<file path="config.mk">
export PLATFORM = ihp-sg13g2
export DESIGN_NAME = alu_share_arb
export DESIGN_NICKNAME = d
export VERILOG_FILES = /design/src/rtl/alu_share_arb_pkg.sv /design/src/rtl/alu_rr_pick.sv /design/src/rtl/alu_share_arb.sv
export SDC_FILE = /design/constraint.sdc
export NUM_CORES = 1
export LEC_CHECK = 0
export ABC_AREA = 1
export BUFFER_PORTS_ARGS = -buffer_cell sg13g2_buf_4
export CAP_MARGIN = 20
export CORE_MARGIN = 24
export CORE_UTILIZATION = 40
export DETAILED_ROUTE_END_ITERATION = 7
export PLACE_DENSITY = 0.91
export SLEW_MARGIN = 25
export SYNTH_ARGS = -nofsm -noshare
export SYNTH_HDL_FRONTEND = slang
export SYNTH_SLANG_ARGS = --single-unit
</file>
<file path="constraint.sdc">
create_clock -name clk -period 1.2 [get_ports clk]
set_input_delay 0.24 -clock clk [delete_from_list [all_inputs] [get_ports clk]]
set_output_delay 0.24 -clock clk [all_outputs]
set_load 0.01 [all_outputs]
</file>
<file path="src/rtl/alu_share_arb_pkg.sv">
// Shared definitions for the execute-stage ALU arbiter: ALU control codes,
// branch classification and the response register state encoding.
package alu_share_arb_pkg;

  localparam logic [3:0] ALU_ADD  = 4'b0000;
  localparam logic [3:0] ALU_SUB  = 4'b0001;
  localparam logic [3:0] ALU_SLL  = 4'b0010;
  localparam logic [3:0] ALU_SLT  = 4'b0011;
  localparam logic [3:0] ALU_SLTU = 4'b0100;
  localparam logic [3:0] ALU_XOR  = 4'b0101;
  localparam logic [3:0] ALU_SRL  = 4'b0110;
  localparam logic [3:0] ALU_SRA  = 4'b0111;
  localparam logic [3:0] ALU_BEQ  = 4'b1000;
  localparam logic [3:0] ALU_BNE  = 4'b1001;
  localparam logic [3:0] ALU_OR   = 4'b1010;
  localparam logic [3:0] ALU_AND  = 4'b1011;
  localparam logic [3:0] ALU_BLT  = 4'b1100;
  localparam logic [3:0] ALU_BGE  = 4'b1101;
  localparam logic [3:0] ALU_BLTU = 4'b1110;
  localparam logic [3:0] ALU_BGEU = 4'b1111;

  typedef enum logic {
    RSP_EMPTY = 1'b0,
    RSP_FULL  = 1'b1
  } rsp_state_e;

  function automatic logic is_branch(input logic [3:0] ctrl);
    return (ctrl == ALU_BEQ)  || (ctrl == ALU_BNE)  ||
           (ctrl == ALU_BLT)  || (ctrl == ALU_BGE)  ||
           (ctrl == ALU_BLTU) || (ctrl == ALU_BGEU);
  endfunction

endpackage

</file>
<file path="src/rtl/alu_rr_pick.sv">
// One-hot request picker. With ALU_ARB_RR_EN defined the search starts at
// ptr_i and wraps; otherwise the lowest valid index wins.
module alu_rr_pick #(
  parameter int NREQ = 2,
  parameter int IDW  = $clog2(NREQ)
) (
`ifdef ALU_ARB_RR_EN
  input  logic [IDW-1:0]  ptr_i,
`endif
  input  logic [NREQ-1:0] valid_i,
  output logic [NREQ-1:0] grant_o,
  output logic [IDW-1:0]  idx_o,
  output logic            any_o
);

  always_comb begin
    grant_o = '0;
    idx_o   = '0;
    any_o   = 1'b0;
`ifdef ALU_ARB_RR_EN
    // First pass covers indices at or above the pointer, second pass the wrap.
    for (int i = 0; i < NREQ; i++) begin
      if (!any_o && valid_i[i] && (i >= int'(ptr_i))) begin
        grant_o[i] = 1'b1;
        idx_o      = IDW'(i);
        any_o      = 1'b1;
      end
    end
`endif
    for (int i = 0; i < NREQ; i++) begin
      if (!any_o && valid_i[i]) begin
        grant_o[i] = 1'b1;
        idx_o      = IDW'(i);
        any_o      = 1'b1;
      end
    end
  end

endmodule

</file>
<file path="src/rtl/alu_share_arb.sv">
// Time-shares one external combinational ALU among NREQ requesters and holds
// the result in a one-entry response register. ALU_ARB_RR_EN selects round-robin.
module alu_share_arb
  import alu_share_arb_pkg::*;
#(
  parameter int NREQ  = 2,
  parameter int WIDTH = 32,
  parameter int IDW   = $clog2(NREQ)
) (
  input  logic                  clk,
  input  logic                  rst_n,
  input  logic [NREQ-1:0]       req_valid,
  output logic [NREQ-1:0]       req_ready,
  input  logic [NREQ*WIDTH-1:0] req_a,
  input  logic [NREQ*WIDTH-1:0] req_b,
  input  logic [NREQ*4-1:0]     req_ctrl,
  output logic [WIDTH-1:0]      alu_a,
  output logic [WIDTH-1:0]      alu_b,
  output logic [3:0]            alu_ctrl,
  input  logic [WIDTH-1:0]      alu_out,
  input  logic                  alu_zero,
  output logic                  rsp_valid,
  input  logic                  rsp_ready,
  output logic [IDW-1:0]        rsp_id,
  output logic [WIDTH-1:0]      rsp_result,
  output logic                  rsp_zero
);

  rsp_state_e       state_q, state_d;
  logic [IDW-1:0]   id_q, id_d;
  logic [WIDTH-1:0] result_q, result_d;
  logic             zero_q, zero_d;

  logic [NREQ-1:0]  grant;
  logic [IDW-1:0]   gidx;
  logic             gany;
  logic             can_accept;
  logic             accept;

`ifdef ALU_ARB_RR_EN
  logic [IDW-1:0]   ptr_q, ptr_d;
`endif

  alu_rr_pick #(
    .NREQ (NREQ),
    .IDW  (IDW)
  ) u_pick (
`ifdef ALU_ARB_RR_EN
    .ptr_i   (ptr_q),
`endif
    .valid_i (req_valid),
    .grant_o (grant),
    .idx_o   (gidx),
    .any_o   (gany)
  );

  assign rsp_valid  = (state_q == RSP_FULL);
  // A draining response frees the register in the same cycle.
  assign can_accept = ~rsp_valid | rsp_ready;
  assign accept     = gany & can_accept & rst_n;
  assign req_ready  = grant & {NREQ{can_accept & rst_n}};

  always_comb begin
    alu_a    = '0;
    alu_b    = '0;
    alu_ctrl = 4'b0000;
    for (int i = 0; i < NREQ; i++) begin
      if (grant[i]) begin
        alu_a    = req_a[i*WIDTH +: WIDTH];
        alu_b    = req_b[i*WIDTH +: WIDTH];
        alu_ctrl = req_ctrl[i*4 +: 4];
      end
    end
  end

  always_comb begin
    state_d  = state_q;
    id_d     = id_q;
    result_d = result_q;
    zero_d   = zero_q;
    if (accept) begin
      state_d = RSP_FULL;
      id_d    = gidx;
      // Branches report only the flag; compute ops report only the result.
      if (is_branch(alu_ctrl)) begin
        result_d = '0;
        zero_d   = alu_zero;
      end else begin
        result_d = alu_out;
        zero_d   = 1'b0;
      end
    end else if (rsp_ready) begin
      state_d = RSP_EMPTY;
    end
  end

  always_ff @(posedge clk or negedge rst_n) begin
    if (!rst_n) begin
      state_q  <= RSP_EMPTY;
      id_q     <= '0;
      result_q <= '0;
      zero_q   <= 1'b0;
    end else begin
      state_q  <= state_d;
      id_q     <= id_d;
      result_q <= result_d;
      zero_q   <= zero_d;
    end
  end

`ifdef ALU_ARB_RR_EN
  always_comb begin
    ptr_d = ptr_q;
    if (accept) begin
      ptr_d = (gidx == IDW'(NREQ - 1)) ? '0 : gidx + 1'b1;
    end
  end

  always_ff @(posedge clk or negedge rst_n) begin
    if (!rst_n) begin
      ptr_q <= '0;
    end else begin
      ptr_q <= ptr_d;
    end
  end
`endif

  assign rsp_id     = id_q;
  assign rsp_result = result_q;
  assign rsp_zero   = zero_q;

endmodule

</file>
<file path="ihp-sg13g2_excerpts/config.mk">
# Some lines of ihp-sg13g2/config.mk
# A value set with ?= is a default, which the design's own settings replace.
export DONT_USE_CELLS += \
sg13g2_lgcp_1 \
sg13g2_sighold \
sg13g2_slgcp_1 \
sg13g2_dfrbp_2
export CORE_MARGIN ?= 17.5
export PLACE_DENSITY ?= 0.65
export MIN_ROUTING_LAYER    ?= Metal2
export MAX_ROUTING_LAYER    ?= Metal5
</file>
<file path="ihp-sg13g2_excerpts/tech.lef">
# Some lines of ihp-sg13g2/lef/sg13g2_tech.lef
LAYER Metal2
  TYPE ROUTING ;
  DIRECTION VERTICAL ;
  PITCH 0.48 ;
  WIDTH 0.20 ;
END Metal2
LAYER Metal3
  TYPE ROUTING ;
  DIRECTION HORIZONTAL ;
  PITCH 0.42 ;
  WIDTH 0.20 ;
END Metal3
LAYER Metal4
  TYPE ROUTING ;
  DIRECTION VERTICAL ;
  PITCH 0.48 ;
  WIDTH 0.20 ;
END Metal4
LAYER Metal5
  TYPE ROUTING ;
  DIRECTION HORIZONTAL ;
  PITCH 0.42 ;
  WIDTH 0.20 ;
END Metal5
# Some lines of ihp-sg13g2/lef/sg13g2_stdcell.lef
SITE CoreSite
  CLASS CORE ;
  SIZE 0.48 BY 3.78 ;
END CoreSite
</file>
<file path="ihp-sg13g2_excerpts/setRC.tcl">
# Some lines of ihp-sg13g2/setRC.tcl
# kohm/um and pF/um, for estimates until the routed wires are extracted.
set_layer_rc -layer Metal2 -resistance 2.53519E-03 -capacitance 1.69121E-04
set_layer_rc -layer Metal3 -resistance 1.54329E-03 -capacitance 1.82832E-04
set_layer_rc -layer Metal4 -resistance 6.31424E-04 -capacitance 1.66454E-04
set_layer_rc -layer Metal5 -resistance 6.84051E-04 -capacitance 8.57431E-05
set_wire_rc -signal -resistance 2.07259E-03 -capacitance 1.73072E-04
set_wire_rc -clock -resistance 2.48603E-03 -capacitance 1.44812E-04
</file>
<file path="ihp-sg13g2_excerpts/cells.lib">
/* An excerpt, not the whole library; the values are those that the flow read. Cells: for some kinds
   of gate, the type with the most instances after synthesis (run 1). Some cells of the worst setup
   path after synthesis (run 1) are included. Delay tables are given for some arcs of that path. The
   other tables are samples, cut to their first index points. Other cells, attributes and tables are
   omitted. */
/* ihp-sg13g2/lib/sg13g2_stdcell_typ_1p20V_25C.lib */
library (sg13g2_stdcell_typ_1p20V_25C) {
  delay_model : table_lookup;
  capacitive_load_unit (1,pf);
  leakage_power_unit : "1pW";
  time_unit : "1ns";
  voltage_unit : "1V";
  nom_temperature : 25;
  nom_voltage : 1.2;
  operating_conditions (sg13g2_stdcell_typ_1p20V_25C) {
    process : 1;
    temperature : 25;
    voltage : 1.2;
  }
  power_lut_template (POWER_7x7ds1) {
    variable_1 : input_transition_time;
    variable_2 : total_output_net_capacitance;
  }
  lu_table_template (TIMING_DELAY_7x7ds1) {
    variable_1 : input_net_transition;
    variable_2 : total_output_net_capacitance;
  }
  cell (sg13g2_buf_8) {
    area : 23.5872;
    pin (X) {
      direction : "output";
      function : "A";
      max_capacitance : 2.4;
      timing () {
        related_pin : "A";
        timing_sense : positive_unate;
        timing_type : combinational;
        cell_fall (TIMING_DELAY_7x7ds1) {
          index_1 ("0.0186, 0.0966, 0.174, 0.3294, 0.6408, 1.263, 2.5074");
          index_2 ("0.001, 0.1872, 0.312, 0.5184, 0.864, 1.44, 2.4");
          values ( \
            "0.0630408, 0.128584, 0.164302, 0.222447, 0.319423, 0.480942, 0.749679", \
            "0.100198, 0.166951, 0.202729, 0.260967, 0.357986, 0.519298, 0.787991", \
            "0.124937, 0.193854, 0.229647, 0.287936, 0.384826, 0.546217, 0.814808", \
            "0.160674, 0.234479, 0.270332, 0.328381, 0.425315, 0.58644, 0.855168", \
            "0.209615, 0.292884, 0.329405, 0.386781, 0.483137, 0.643491, 0.912004", \
            "0.270826, 0.368124, 0.405768, 0.465241, 0.5607, 0.720198, 0.98756", \
            "0.347584, 0.465706, 0.509064, 0.569767, 0.666411, 0.82741, 1.09411" \
          );
        }
      }
    }
    pin (A) {
      direction : "input";
      capacitance : 0.00856578;
      rise_capacitance : 0.00870885;
      fall_capacitance : 0.00842272;
    }
  }
  cell (sg13g2_inv_1) {
    area : 5.4432;
    cell_leakage_power : 63.0032;
    pin (Y) {
      direction : "output";
      function : "!(A)";
      max_capacitance : 0.3;
    }
    pin (A) {
      direction : "input";
      capacitance : 0.00286745;
      rise_capacitance : 0.0029192;
      fall_capacitance : 0.00281571;
    }
  }
  cell (sg13g2_nand2_1) {
    area : 7.2576;
    cell_leakage_power : 81.2456;
    pin (Y) {
      direction : "output";
      function : "!(A*B)";
      max_capacitance : 0.3;
      internal_power () {
        related_pin : "B";
        rise_power (POWER_7x7ds1) {
          index_1 ("0.0186, 0.0966");
          index_2 ("0.001, 0.0234, 0.039");
          values ( \
            "0.00191815, 0.00206323, 0.00203896", \
            "0.00176814, 0.00192937, 0.00193448" \
          );
        }
      }
    }
    pin (A) {
      direction : "input";
      capacitance : 0.00288593;
      rise_capacitance : 0.00292764;
      fall_capacitance : 0.00284422;
    }
    pin (B) {
      direction : "input";
      capacitance : 0.00297812;
      rise_capacitance : 0.00309603;
      fall_capacitance : 0.0028602;
    }
  }
  cell (sg13g2_nand2_2) {
    area : 10.8864;
    pin (Y) {
      direction : "output";
      function : "!(A*B)";
      max_capacitance : 0.6;
      timing () {
        related_pin : "A";
        timing_sense : negative_unate;
        timing_type : combinational;
        cell_fall (TIMING_DELAY_7x7ds1) {
          index_1 ("0.0186, 0.0966, 0.174, 0.3294, 0.6408, 1.263, 2.5074");
          index_2 ("0.001, 0.0468, 0.078, 0.1296, 0.216, 0.36, 0.6");
          values ( \
            "0.027759, 0.128487, 0.194985, 0.3049, 0.488909, 0.795165, 1.30555", \
            "0.0486642, 0.169885, 0.237191, 0.347275, 0.531201, 0.837848, 1.34838", \
            "0.0604594, 0.205843, 0.277278, 0.388975, 0.572965, 0.879277, 1.39052", \
            "0.0763355, 0.262417, 0.345925, 0.467489, 0.655471, 0.962134, 1.4726", \
            "0.099341, 0.346731, 0.452737, 0.598365, 0.809961, 1.12933, 1.64114", \
            "0.131764, 0.467953, 0.607116, 0.796369, 1.05556, 1.42464, 1.97195", \
            "0.178595, 0.631576, 0.82412, 1.07624, 1.41814, 1.88283, 2.53313" \
          );
        }
      }
    }
    pin (A) {
      direction : "input";
      capacitance : 0.00559162;
      rise_capacitance : 0.00568422;
      fall_capacitance : 0.00549903;
    }
    pin (B) {
      direction : "input";
      capacitance : 0.00571313;
      rise_capacitance : 0.00595231;
      fall_capacitance : 0.00547395;
    }
  }
  cell (sg13g2_o21ai_1) {
    area : 9.072;
    cell_leakage_power : 126.64;
    pin (Y) {
      direction : "output";
      function : "!((A1+A2)*B1)";
      max_capacitance : 0.3;
      timing () {
        related_pin : "A2";
        timing_sense : negative_unate;
        timing_type : combinational;
        cell_rise (TIMING_DELAY_7x7ds1) {
          index_1 ("0.0186, 0.0966, 0.174, 0.3294, 0.6408, 1.263, 2.5074");
          index_2 ("0.001, 0.0234, 0.039, 0.0648, 0.108, 0.18, 0.3");
          values ( \
            "0.0584838, 0.216364, 0.323736, 0.501108, 0.797254, 1.29094, 2.11355", \
            "0.0878974, 0.251992, 0.359716, 0.537206, 0.834034, 1.32767, 2.1505", \
            "0.108542, 0.286795, 0.394957, 0.572486, 0.869307, 1.3633, 2.186", \
            "0.138326, 0.351492, 0.466028, 0.646014, 0.942668, 1.43697, 2.25916", \
            "0.182284, 0.454787, 0.590403, 0.787454, 1.09313, 1.58775, 2.4096", \
            "0.246029, 0.602823, 0.773941, 1.01491, 1.36082, 1.8818, 2.7062", \
            "0.341258, 0.812032, 1.03885, 1.34698, 1.78162, 2.39048, 3.28783" \
          );
        }
      }
      internal_power () {
        related_pin : "B1";
        rise_power (POWER_7x7ds1) {
          index_1 ("0.0186, 0.0966, 0.174");
          index_2 ("0.001, 0.0234");
          values ( \
            "0.00172614, 0.00224959", \
            "0.00156982, 0.00200902", \
            "0.00172095, 0.00186158" \
          );
        }
      }
    }
    pin (A1) {
      direction : "input";
      capacitance : 0.00337155;
      rise_capacitance : 0.00346418;
      fall_capacitance : 0.00327892;
    }
    pin (A2) {
      direction : "input";
      capacitance : 0.0033406;
      rise_capacitance : 0.00352754;
      fall_capacitance : 0.00315366;
    }
    pin (B1) {
      direction : "input";
      capacitance : 0.00320963;
      rise_capacitance : 0.00329962;
      fall_capacitance : 0.00311964;
    }
  }
}
</file>
=== The excerpt's cells in the synthesized netlist (run 1) ===
{| class="wikitable"
|+ Instances and area
! cell type !! number !! total area (sq um)
|-
| nand2_1 || 142 || 1030.6
|-
| inv_1 || 71 || 386.5
|-
| o21ai_1 || 66 || 598.8
|-
| nand2_2 || 32 || 348.4
|-
| buf_8 || 7 || 165.1
|-
| types not in the excerpt (11) || 97 || 2277.1
|-
| all cells || 415 || 4806.3
|}

=== Slew, load and delay along the worst setup path after synthesis (run 1) ===
Ideal clock, no wire load.

* Path type: input to output
* Arrival at the input port: 0.2400 ns

{| class="wikitable"
|+ Arc by arc
! cell type !! arc !! edge in and out !! slew at the input (ns) !! output load (pF) !! cell delay (ns)
|-
| buf_8 || A to X || fall to fall || 0.0000 || 0.0304 || 0.0645
|-
| inv_4 || A to Y || fall to rise || 0.0263 || 0.0116 || 0.0262
|-
| nand2_2 || A to Y || rise to fall || 0.0209 || 0.0134 || 0.0558
|-
| buf_2 || A to X || fall to fall || 0.0518 || 0.0269 || 0.1116
|-
| buf_1 || A to X || fall to fall || 0.0539 || 0.0315 || 0.1416
|-
| o21ai_1 || A2 to Y || fall to rise || 0.1042 || 0.0100 || 0.1564
|}

* Data arrival time: 0.7962 ns
* Data required time: 0.9600 ns
* Setup slack: 0.1638 ns

==> results of run 1 <==
==> routing by layer <==
layer,wire [µm],track usage [%],vias up
Metal1,-,-,1894
Metal2,13300,34.4,1705
Metal3,7910,15.2,143
Metal4,1280,0.948,0
Metal5,0,0,-
==> path summary, 6_finish.rpt <==
check / from / slack [ns] / to / depth (start not counted)
setup / recovery: req_valid[0] / 0.06 / alu_b[7] / 7
hold / removal: rst_n / 0.20 / rsp_result[23]$_DFFE_PN0P_ / 1
setup reg to reg: rsp_valid$_DFFE_PN0P_ / 0.16 / rsp_result[30]$_DFFE_PN0P_ / 9
hold reg to reg: rsp_result[6]$_DFFE_PN0P_ / 0.30 / rsp_result[6]$_DFFE_PN0P_ / 2
max in group asynchronous: rst_n / 0.32 / rsp_result[11]$_DFFE_PN0P_ / 4
min in group clk: rsp_ready / 0.24 / rsp_valid$_DFFE_PN0P_ / 4
==> worst max-delay path, cell delays in order <==
cell	delay (ns)
buf_4	0.09
buf_2	0.13
buf_8	0.11
buf_8	0.08
nand2_1	0.07
o21ai_1	0.06
buf_4	0.13
==> sequential cells by signal, indices dropped and copies added, names as in the netlist <==
| register | flops |
|---|---|
| rsp_result | 32 |
| rsp_id | 1 |
| rsp_valid | 1 |
| rsp_zero | 1 |
==> logic make-up (layout without fill, tap and decap cells) <==
group	after synthesis	count (layout)	synth area share [%]
flops	35	35	35.7
simple gates	213	213	36.1
compound gates	69	69	13.1
buf+inv	98	416	15.1
==> power by group through the flow <==
stage | Clock [mW] | Sequential [mW] | Combinational [mW]
after CTS | 0.576 | 1.88 | 1.33
final | 0.565 | 1.88 | 1.32
after floorplan | 0 | 1.92 | 0.396
after detailed placement | 0 | 1.89 | 1.33
after global routing | 0.625 | 1.89 | 1.42
after global placement | 0 | 1.89 | 1.29
==> cells in the mapped netlist, drive strengths merged <==
| master | number | area, µm² |
|---|---|---|
| a21o | 1 | 12.7 |
| a21oi | 2 | 18.1 |
| buf | 26 | 330 |
| dfrbpq | 35 | 1710 |
| inv | 72 | 397 |
| nand2 | 174 | 1380 |
| nand3 | 1 | 9.07 |
| nor2 | 3 | 21.8 |
| nor2b | 35 | 325 |
| o21ai | 66 | 599 |
==> cell type report <==
type	instances	area, µm²	share of cell area [%]
timing repair buffer	330	4600	49.8
clock buffer	9	131	1.42
multi-input combinational	282	2360	25.6
sequential	35	1710	18.6
inverter	72	397	4.31
clock inverter	5	27.2	0.295
==> cells in the final DEF, fill, tap and decap left out, types with 2 or more instances in the layout <==
master,synthesis,routed
a21oi_1,2,2
buf_1,13,25
buf_2,3,14
buf_4,3,293
buf_8,7,7
dfrbpq_1,35,35
inv_1,71,76
nand2_1,142,142
nand2_2,32,32
nor2_1,3,3
nor2b_1,33,33
nor2b_2,2,2
o21ai_1,66,66
==> results.tsv, run 1 <==
stage	metric	value	unit
run_status	status	completed	
placement	Port Buf Inserts	278	
critical_path	crit path DAT	0.90	ns
timing	final hold vios	0	
drt	Routed Antenna Nets	0	
critical_path	Max FO, Critical Path	8	
yosys	Cells after Synth	415	
yosys	sequential share of the synthesized area	35.7	%
clock_network	# H-tree levels	3	
power_and_ir_drop	Max VDD drop	8.92	mV
timing	count of pins over their slew limit	0	
timing	Fin Setup TNS	0	ns
clock_network	CTS tree	done	
power_and_ir_drop	combinational share of power	35.1	%
drt	initial DRC count	222	
yosys	cell area after synthesis	4810	µm²
clock_network	cts hold-fix bufs	0	
power_and_ir_drop	Design Power	3.76	mW
global_route	global route overflow	0	
power_and_ir_drop	Internal Power	2.88	mW
timing	worst setup margin	0.0554	ns
yosys	Syn Area/Cell	11.6	µm²
floorplanning	# Taps	0	
power_and_ir_drop	Clk pwr share	15.0	%
clock_network	post-CTS setup buffer count	0	
yosys	synth unique cells	16	
timing	RSZ-0062 raised after global routing	yes	
clock_network	clock sinks	35	
floorplanning	Std-Cell Rows	28	
global_route	GRT Total Usage	12.0	%
critical_path	crit end category	primary output	
clock_network	Max Root-Sink Buffers	2	
floorplanning	Boundary Pins	279	
floorplanning	die area	24800	µm²
drt	DRC viols	0	
clock_network	cts bufs inserted	9	
final_layout	layout cell share with drive strength beyond 1	47.6	%
clock_network	Worst-Skew Late Latency	0.22	ns
drt	via count	3742	
power_and_ir_drop	pwr dens	408	nW/µm²
drt	Vias per Instance	5.11	
yosys	Synthesis Warnings	1	
power_and_ir_drop	Pleak	259	nW
global_route	first-pass GRT wire length	30.8	mm
global_route	largest net degree at the start of global routing	9	
final_layout	antenna cells	0	
global_route	initial antenna violation count	0	
clock_network	post-CTS sizing	0	
placement	DP Cell Count	719	
power_and_ir_drop	Psw	882	µW
clock_network	Worst-path clk slew	0.04	ns
placement	Placer Congestion	0.603	
timing	Max-slew headroom	91.4	%
floorplanning	core area	11600	µm²
yosys	register bit total from synthesis	35	
timing	Worst Max-Slew Pin Slew	0.216	ns
final_layout	Layout Cells excl Fill	733	
final_layout	fillers	461	
timing	Final period util	95.4	%
floorplanning	DIE WIDTH	158	µm
power_and_ir_drop	Reg power frac	49.9	%
critical_path	CP Class	input port to primary output	
worst_hold_path	worst min-delay path class	input port to asynchronous set/reset pin	
final_layout	Nets	904	
floorplanning	chip height	158	µm
floorplanning	Starting Density	41.5	%
placement	area post-placement	9070	µm²
timing	Final setup viols	0	
critical_path	Required @ worst endpoint	0.96	ns
final_layout	fin util	79.7	%
global_route	number of global-route vias before repair	3596	
timing	WHS	0.199	ns
critical_path	CP Launch Type	input port	
placement	post-placement worst setup slack	0.0483	ns
timing	max-fanout violation count	0	
timing	min cycle time layout	1.14	ns
timing	Worst Skew	0.00337	ns
final_layout	Syn-to-layout area delta	92.0	%
placement	post-DP HPWL	20.5	mm
drt	DRT Pass-1 Iters	4	
drt	Wirelength per Cell	30.7	µm
run	max_cap viols	0	
clock_network	CTS Root Cell	buf_4	
timing	Fmax	0.874	GHz
power_and_ir_drop	Sw Share	23.4	%
yosys	syn nets	589	
drt	WL final	22.5	mm
final_layout	Final Cell Area	9230	µm²
Note: power is estimated with default switching activity, not from simulation.
==> inputs of run 2 (changes only) <==
- RECOVER_POWER: unset -> 50
==> run 2 against run 1 <==
Compared with the run above:
- setup slack better by 0.0013 ns
- largest power group unchanged
- clock power about the same
- highest routed layer is now Metal5
- count of clock-buffer cells in the layout stayed put
- first-iteration DRC count is 8.1% higher
- final cell count did not move
- worst hold slack better by 0.037 ns
- via count fell by 0.24%
- sequential cell count is the same
- core utilization fell by 2.3 points
- clock skew grew 0.00082 ns
- non-clock buffer count unchanged
- global-route usage is the same
==> results.tsv, run 2 (same netlist as run 1, synthesis figures left out) <==
stage	metric	value	unit
floorplanning	# Taps	0	
timing	Fin Setup TNS	0	ns
power_and_ir_drop	Design Power	3.64	mW
timing	worst setup margin	0.0567	ns
critical_path	Reg2Reg Depth	9	
timing	final hold vios	0	
final_layout	antenna cells	0	
floorplanning	Boundary Pins	279	
final_layout	max FFs per register	32	
drt	Metal3 WL	7.87	mm
placement	Port Buf Inserts	278	
placement	post-placement worst setup slack	0.0483	ns
global_route	global route overflow	0	
final_layout	Syn-to-layout area delta	86.6	%
global_route	largest net degree at the start of global routing	9	
placement	post-DP HPWL	20.5	mm
timing	Fmax	0.875	GHz
clock_network	Max Root-Sink Buffers	2	
clock_network	CTS tree	done	
worst_hold_path	Hold Crit Depth	4	
worst_hold_path	Hold Startpoint	rsp_ready	
clock_network	Worst-Skew Late Latency	0.22	ns
clock_network	post-CTS sizing	0	
global_route	GRT Total Usage	12.0	%
power_and_ir_drop	Pleak	263	nW
timing	WHS	0.235	ns
timing	Worst Skew	0.00419	ns
clock_network	cts bufs inserted	9	
floorplanning	Std-Cell Rows	28	
power_and_ir_drop	Max VDD drop	9.97	mV
critical_path	Max FO, Critical Path	8	
clock_network	# H-tree levels	3	
global_route	number of global-route vias before repair	3596	
final_layout	most common cell after layout, fill and taps aside	buf_4	
clock_network	CTS Root Cell	buf_4	
final_layout	Layout Cells excl Fill	733	
global_route	initial antenna violation count	0	
run	max_cap viols	0	
timing	min cycle time layout	1.14	ns
drt	DRT Pass-1 Iters	6	
timing	RSZ-0062 raised after global routing	yes	
drt	Vias per Instance	5.09	
critical_path	crit end category	primary output	
timing	Max-slew headroom	90.2	%
clock_network	post-CTS setup buffer count	0	
critical_path	Crit. Startpoint	req_valid[0]	
global_route	first-pass GRT wire length	30.8	mm
timing	count of pins over their slew limit	0	
final_layout	Storage cell area	1710	µm²
run_status	status	completed	
drt	Wirelength per Cell	30.6	µm
critical_path	Required @ worst endpoint	0.96	ns
timing	Final period util	95.3	%
worst_hold_path	worst min-delay path class	input port to flop	
timing	max-fanout violation count	0	
critical_path	R2R Path Start	rsp_valid$_DFFE_PN0P_	
floorplanning	die area	24800	µm²
critical_path	CP Launch Type	input port	
clock_network	Worst-path clk slew	0.04	ns
critical_path	crit path DAT	0.90	ns
power_and_ir_drop	pwr dens	406	nW/µm²
floorplanning	chip height	158	µm
drt	Metal2 wire length	12.9	mm
clock_network	cts hold-fix bufs	0	
drt	Metal4 wire length	1.64	mm
clock_network	clock sinks	35	
critical_path	CP Class	input port to primary output	
final_layout	multi-input logic area	2360	µm²
drt	initial DRC count	240	
timing	Worst Max-Slew Pin Slew	0.245	ns
floorplanning	Starting Density	41.5	%
floorplanning	DIE WIDTH	158	µm
drt	Routed Antenna Nets	0	
placement	DP Cell Count	719	
drt	WL final	22.4	mm
final_layout	fillers	495	
floorplanning	core area	11600	µm²
placement	Placer Congestion	0.603	
timing	Final setup viols	0	
drt	DRC viols	0	
final_layout	layout cell share with drive strength beyond 1	41.5	%
final_layout	most frequent cells in the layout	buf_4 (252), nand2_1 (143), inv_1 (76)	
final_layout	Nets	904	
drt	via count	3733	
-- run 2: cell types whose count changed in the layout (fill, tap and decap cells not counted) --
| cell | previous run | this run |
|---|---|---|
| buf_1 | 25 | 61 |
| buf_2 | 14 | 12 |
| dlygate4sd1_1 | 0 | 1 |
| dlygate4sd2_1 | 0 | 7 |
| buf_8 | 7 | 6 |
| nand2_1 | 142 | 143 |
| nand2_2 | 32 | 31 |
| buf_4 | 293 | 252 |
-- run 2: area by class of cell --
type	instances	share of cell area (%)
clock buffers	9	1.46
clock inverters	5	0.304
multi-input cells	282	26.3
inverters	72	4.43
repair buffers	330	48.4
flip-flops and latches	35	19.1
-- run 2: path summary, 6_finish.rpt --
check	slack [ns]	to
worst min-delay path	0.24	rsp_valid$_DFFE_PN0P_
worst max register to register	0.12	rsp_result[30]$_DFFE_PN0P_
min in group asynchronous	0.25	rsp_result[23]$_DFFE_PN0P_
worst max-delay path	0.06	alu_b[7]
max in group asynchronous	0.26	rsp_result[11]$_DFFE_PN0P_
worst min register to register	0.29	rsp_result[8]$_DFFE_PN0P_
-- run 2: critical path, cell delays in order --
cell and delay [ns]:
buf_4 0.09, buf_2 0.13, buf_8 0.11, buf_8 0.08, nand2_1 0.07, o21ai_1 0.06, buf_4 0.13
-- run 2: power breakdown --
group / internal (mW) / switching [mW]
combinational: 0.675 / 0.533
sequential: 1.81 / 0.0559
clock: 0.287 / 0.277
-- run 2: metal layers --
layer,vias up,part of all wire [%],GRT usage [%]
Metal4,2,7.3,0.948
Metal5,-,0.0089,0
Metal2,1685,58,34.4
Metal1,1891,-,-
Metal3,155,35,15.2
-- run 2: through the flow --
stage / util (%) / area, µm²
after global routing: 77.4 / 8970
after detailed placement: 78.3 / 9070
final: 77.4 / 8970
after floorplan: - / 4810
after global placement: 78.3 / 9070
after CTS: 79.7 / 9230
==> inputs of run 3 (changes only) <==
- PLACE_DENSITY: 0.91 -> unset
- PLACE_DENSITY_LB_ADDON: unset -> 0.2
==> run 3 against run 2 <==
Compared with the run above:
- register-to-register slack better by 0.07 ns
- core utilization up 1.8 points
- critical path depth up 1
- highest routed layer is now Metal4
- count of clock-buffer cells in the layout unchanged
==> results.tsv, run 3 (same netlist as run 1, synthesis figures left out) <==
stage	metric	value	unit
run_status	status	completed	
worst_hold_path	worst min-delay path class	input port to flop	
floorplanning	core area	11600	µm²
critical_path	R2R Path Start	rsp_valid$_DFFE_PN0P_	
placement	post-DP HPWL	20.3	mm
power_and_ir_drop	Max VDD drop	13.5	mV
clock_network	cts bufs inserted	9	
clock_network	CTS Root Cell	buf_4	
drt	Vias per Instance	4.96	
timing	Final period util	97.6	%
drt	via count	3672	
critical_path	Max FO, Critical Path	8	
placement	Placer Congestion	0.665	
timing	RSZ-0062 raised after global routing	yes	
critical_path	Reg2Reg Depth	9	
final_layout	layout cell share with drive strength beyond 1	43.1	%
global_route	number of global-route vias before repair	3651	
timing	worst setup margin	0.0292	ns
floorplanning	# Taps	0	
placement	Port Buf Inserts	278	
final_layout	Syn-to-layout area delta	91.0	%
global_route	largest net degree at the start of global routing	9	
critical_path	Crit. Startpoint	req_valid[0]	
final_layout	antenna cells	0	
clock_network	clock sinks	35	
timing	min cycle time layout	1.17	ns
power_and_ir_drop	pwr dens	399	nW/µm²
timing	Max-slew headroom	91.0	%
final_layout	Storage cell area	1710	µm²
final_layout	Final Cell Area	9180	µm²
placement	post-placement worst setup slack	-0.134	ns
floorplanning	chip height	158	µm
critical_path	crit end category	primary output	
clock_network	Worst-path clk slew	0.04	ns
floorplanning	Std-Cell Rows	28	
critical_path	crit path DAT	0.93	ns
worst_hold_path	Hold Crit Depth	4	
timing	count of pins over their slew limit	0	
placement	area post-placement	9020	µm²
run	max_cap viols	0	
floorplanning	Starting Density	41.5	%
drt	initial DRC count	246	
final_layout	fillers	510	
final_layout	most common cell after layout, fill and taps aside	buf_4	
global_route	first-pass GRT wire length	30.6	mm
critical_path	Required @ worst endpoint	0.96	ns
drt	Routed Antenna Nets	0	
global_route	GRT Total Usage	11.8	%
power_and_ir_drop	Pleak	247	nW
clock_network	Worst-Skew Late Latency	0.22	ns
global_route	initial antenna violation count	0	
timing	Worst Max-Slew Pin Slew	0.226	ns
timing	max-fanout violation count	0	
clock_network	Max Root-Sink Buffers	2	
global_route	global route overflow	0	
final_layout	Nets	911	
timing	Fmax	0.854	GHz
timing	Worst Skew	0.00232	ns
floorplanning	Boundary Pins	279	
floorplanning	DIE WIDTH	158	µm
drt	DRT Pass-1 Iters	4	
drt	DRC viols	0	
timing	Fin Setup TNS	0	ns
final_layout	multi-input logic area	2360	µm²
final_layout	most frequent cells in the layout	buf_4 (255), nand2_1 (142), inv_1 (76)	
critical_path	CP Class	input port to primary output	
drt	Wirelength per Cell	30.0	µm
floorplanning	die area	24800	µm²
timing	Final setup viols	0	
clock_network	CTS tree	done	
final_layout	Layout Cells excl Fill	740	
final_layout	max FFs per register	32	
drt	WL final	22.2	mm
timing	final hold vios	0	
critical_path	CP Launch Type	input port	
clock_network	# H-tree levels	3	
final_layout	fin util	79.2	%
worst_hold_path	Hold Startpoint	alu_out[29]	
placement	DP Cell Count	721	
run 3: cell count changes in the layout (fill, tap and decap cells not counted), moves of 3 or more:
cell	change
buf_16	+3
buf_1	-5
buf_4	+3
buf_2	+7
run 3: cell type report:
type / instances / share of cell area, %
repair buffers: 337 / 49.4
clock inverters: 5 / 0.297
multi-input cells: 282 / 25.8
clock buffers: 9 / 1.42
flip-flops and latches: 35 / 18.7
inverters: 72 / 4.41
run 3: worst max-delay path, stage by stage:
cell and delay, ns:
buf_16 0.06, inv_8 0.02, nand2_2 0.08, buf_2 0.10, buf_8 0.09, buf_8 0.08
o21ai_1 0.11, buf_4 0.13
run 3: final timing paths:
kind / end / slack (ns)
max in group asynchronous: rsp_result[30]$_DFFE_PN0P_ / 0.41
worst max-delay path: alu_a[1] / 0.03
worst max register to register: rsp_result[18]$_DFFE_PN0P_ / 0.19
min in group asynchronous: rsp_result[18]$_DFFE_PN0P_ / 0.44
worst min-delay path: rsp_result[29]$_DFFE_PN0P_ / 0.24
worst min register to register: rsp_result[6]$_DFFE_PN0P_ / 0.29
run 3: metal layers:
metal / share of wire [%] / GRT usage (%) / routed length (µm) / vias to the layer above
Metal2: 54 / 31.5 / 12000 / 1644
Metal3: 41 / 17.1 / 9130 / 123
Metal1: - / - / - / 1905
Metal4: 4.9 / 0.409 / 1080 / 0
Metal5: 0 / 0 / 0 / -
run 3: repair_timing:
action	in CTS	in global routing
pin swaps	2	6
setup buffers	2	3
endpoints found under the setup margin	12	41
hold buffers	0	0
gates resized for setup	5	18
run 3: report_power, final:
group	total, mW	internal, mW	switching [mW]
logic	1.24	0.703	0.533
clock network	0.558	0.287	0.271
registers	1.87	1.81	0.0581
total	3.66	2.80	0.862
run 3: per-stage QoR:
stage               power (mW)  hold WS, ns
floorplan                 2.31        0.295
global placement          3.16        0.285
detailed placement        3.20        0.287
CTS                       3.76        0.234
global route              3.84        0.220
finish                    3.66        0.243
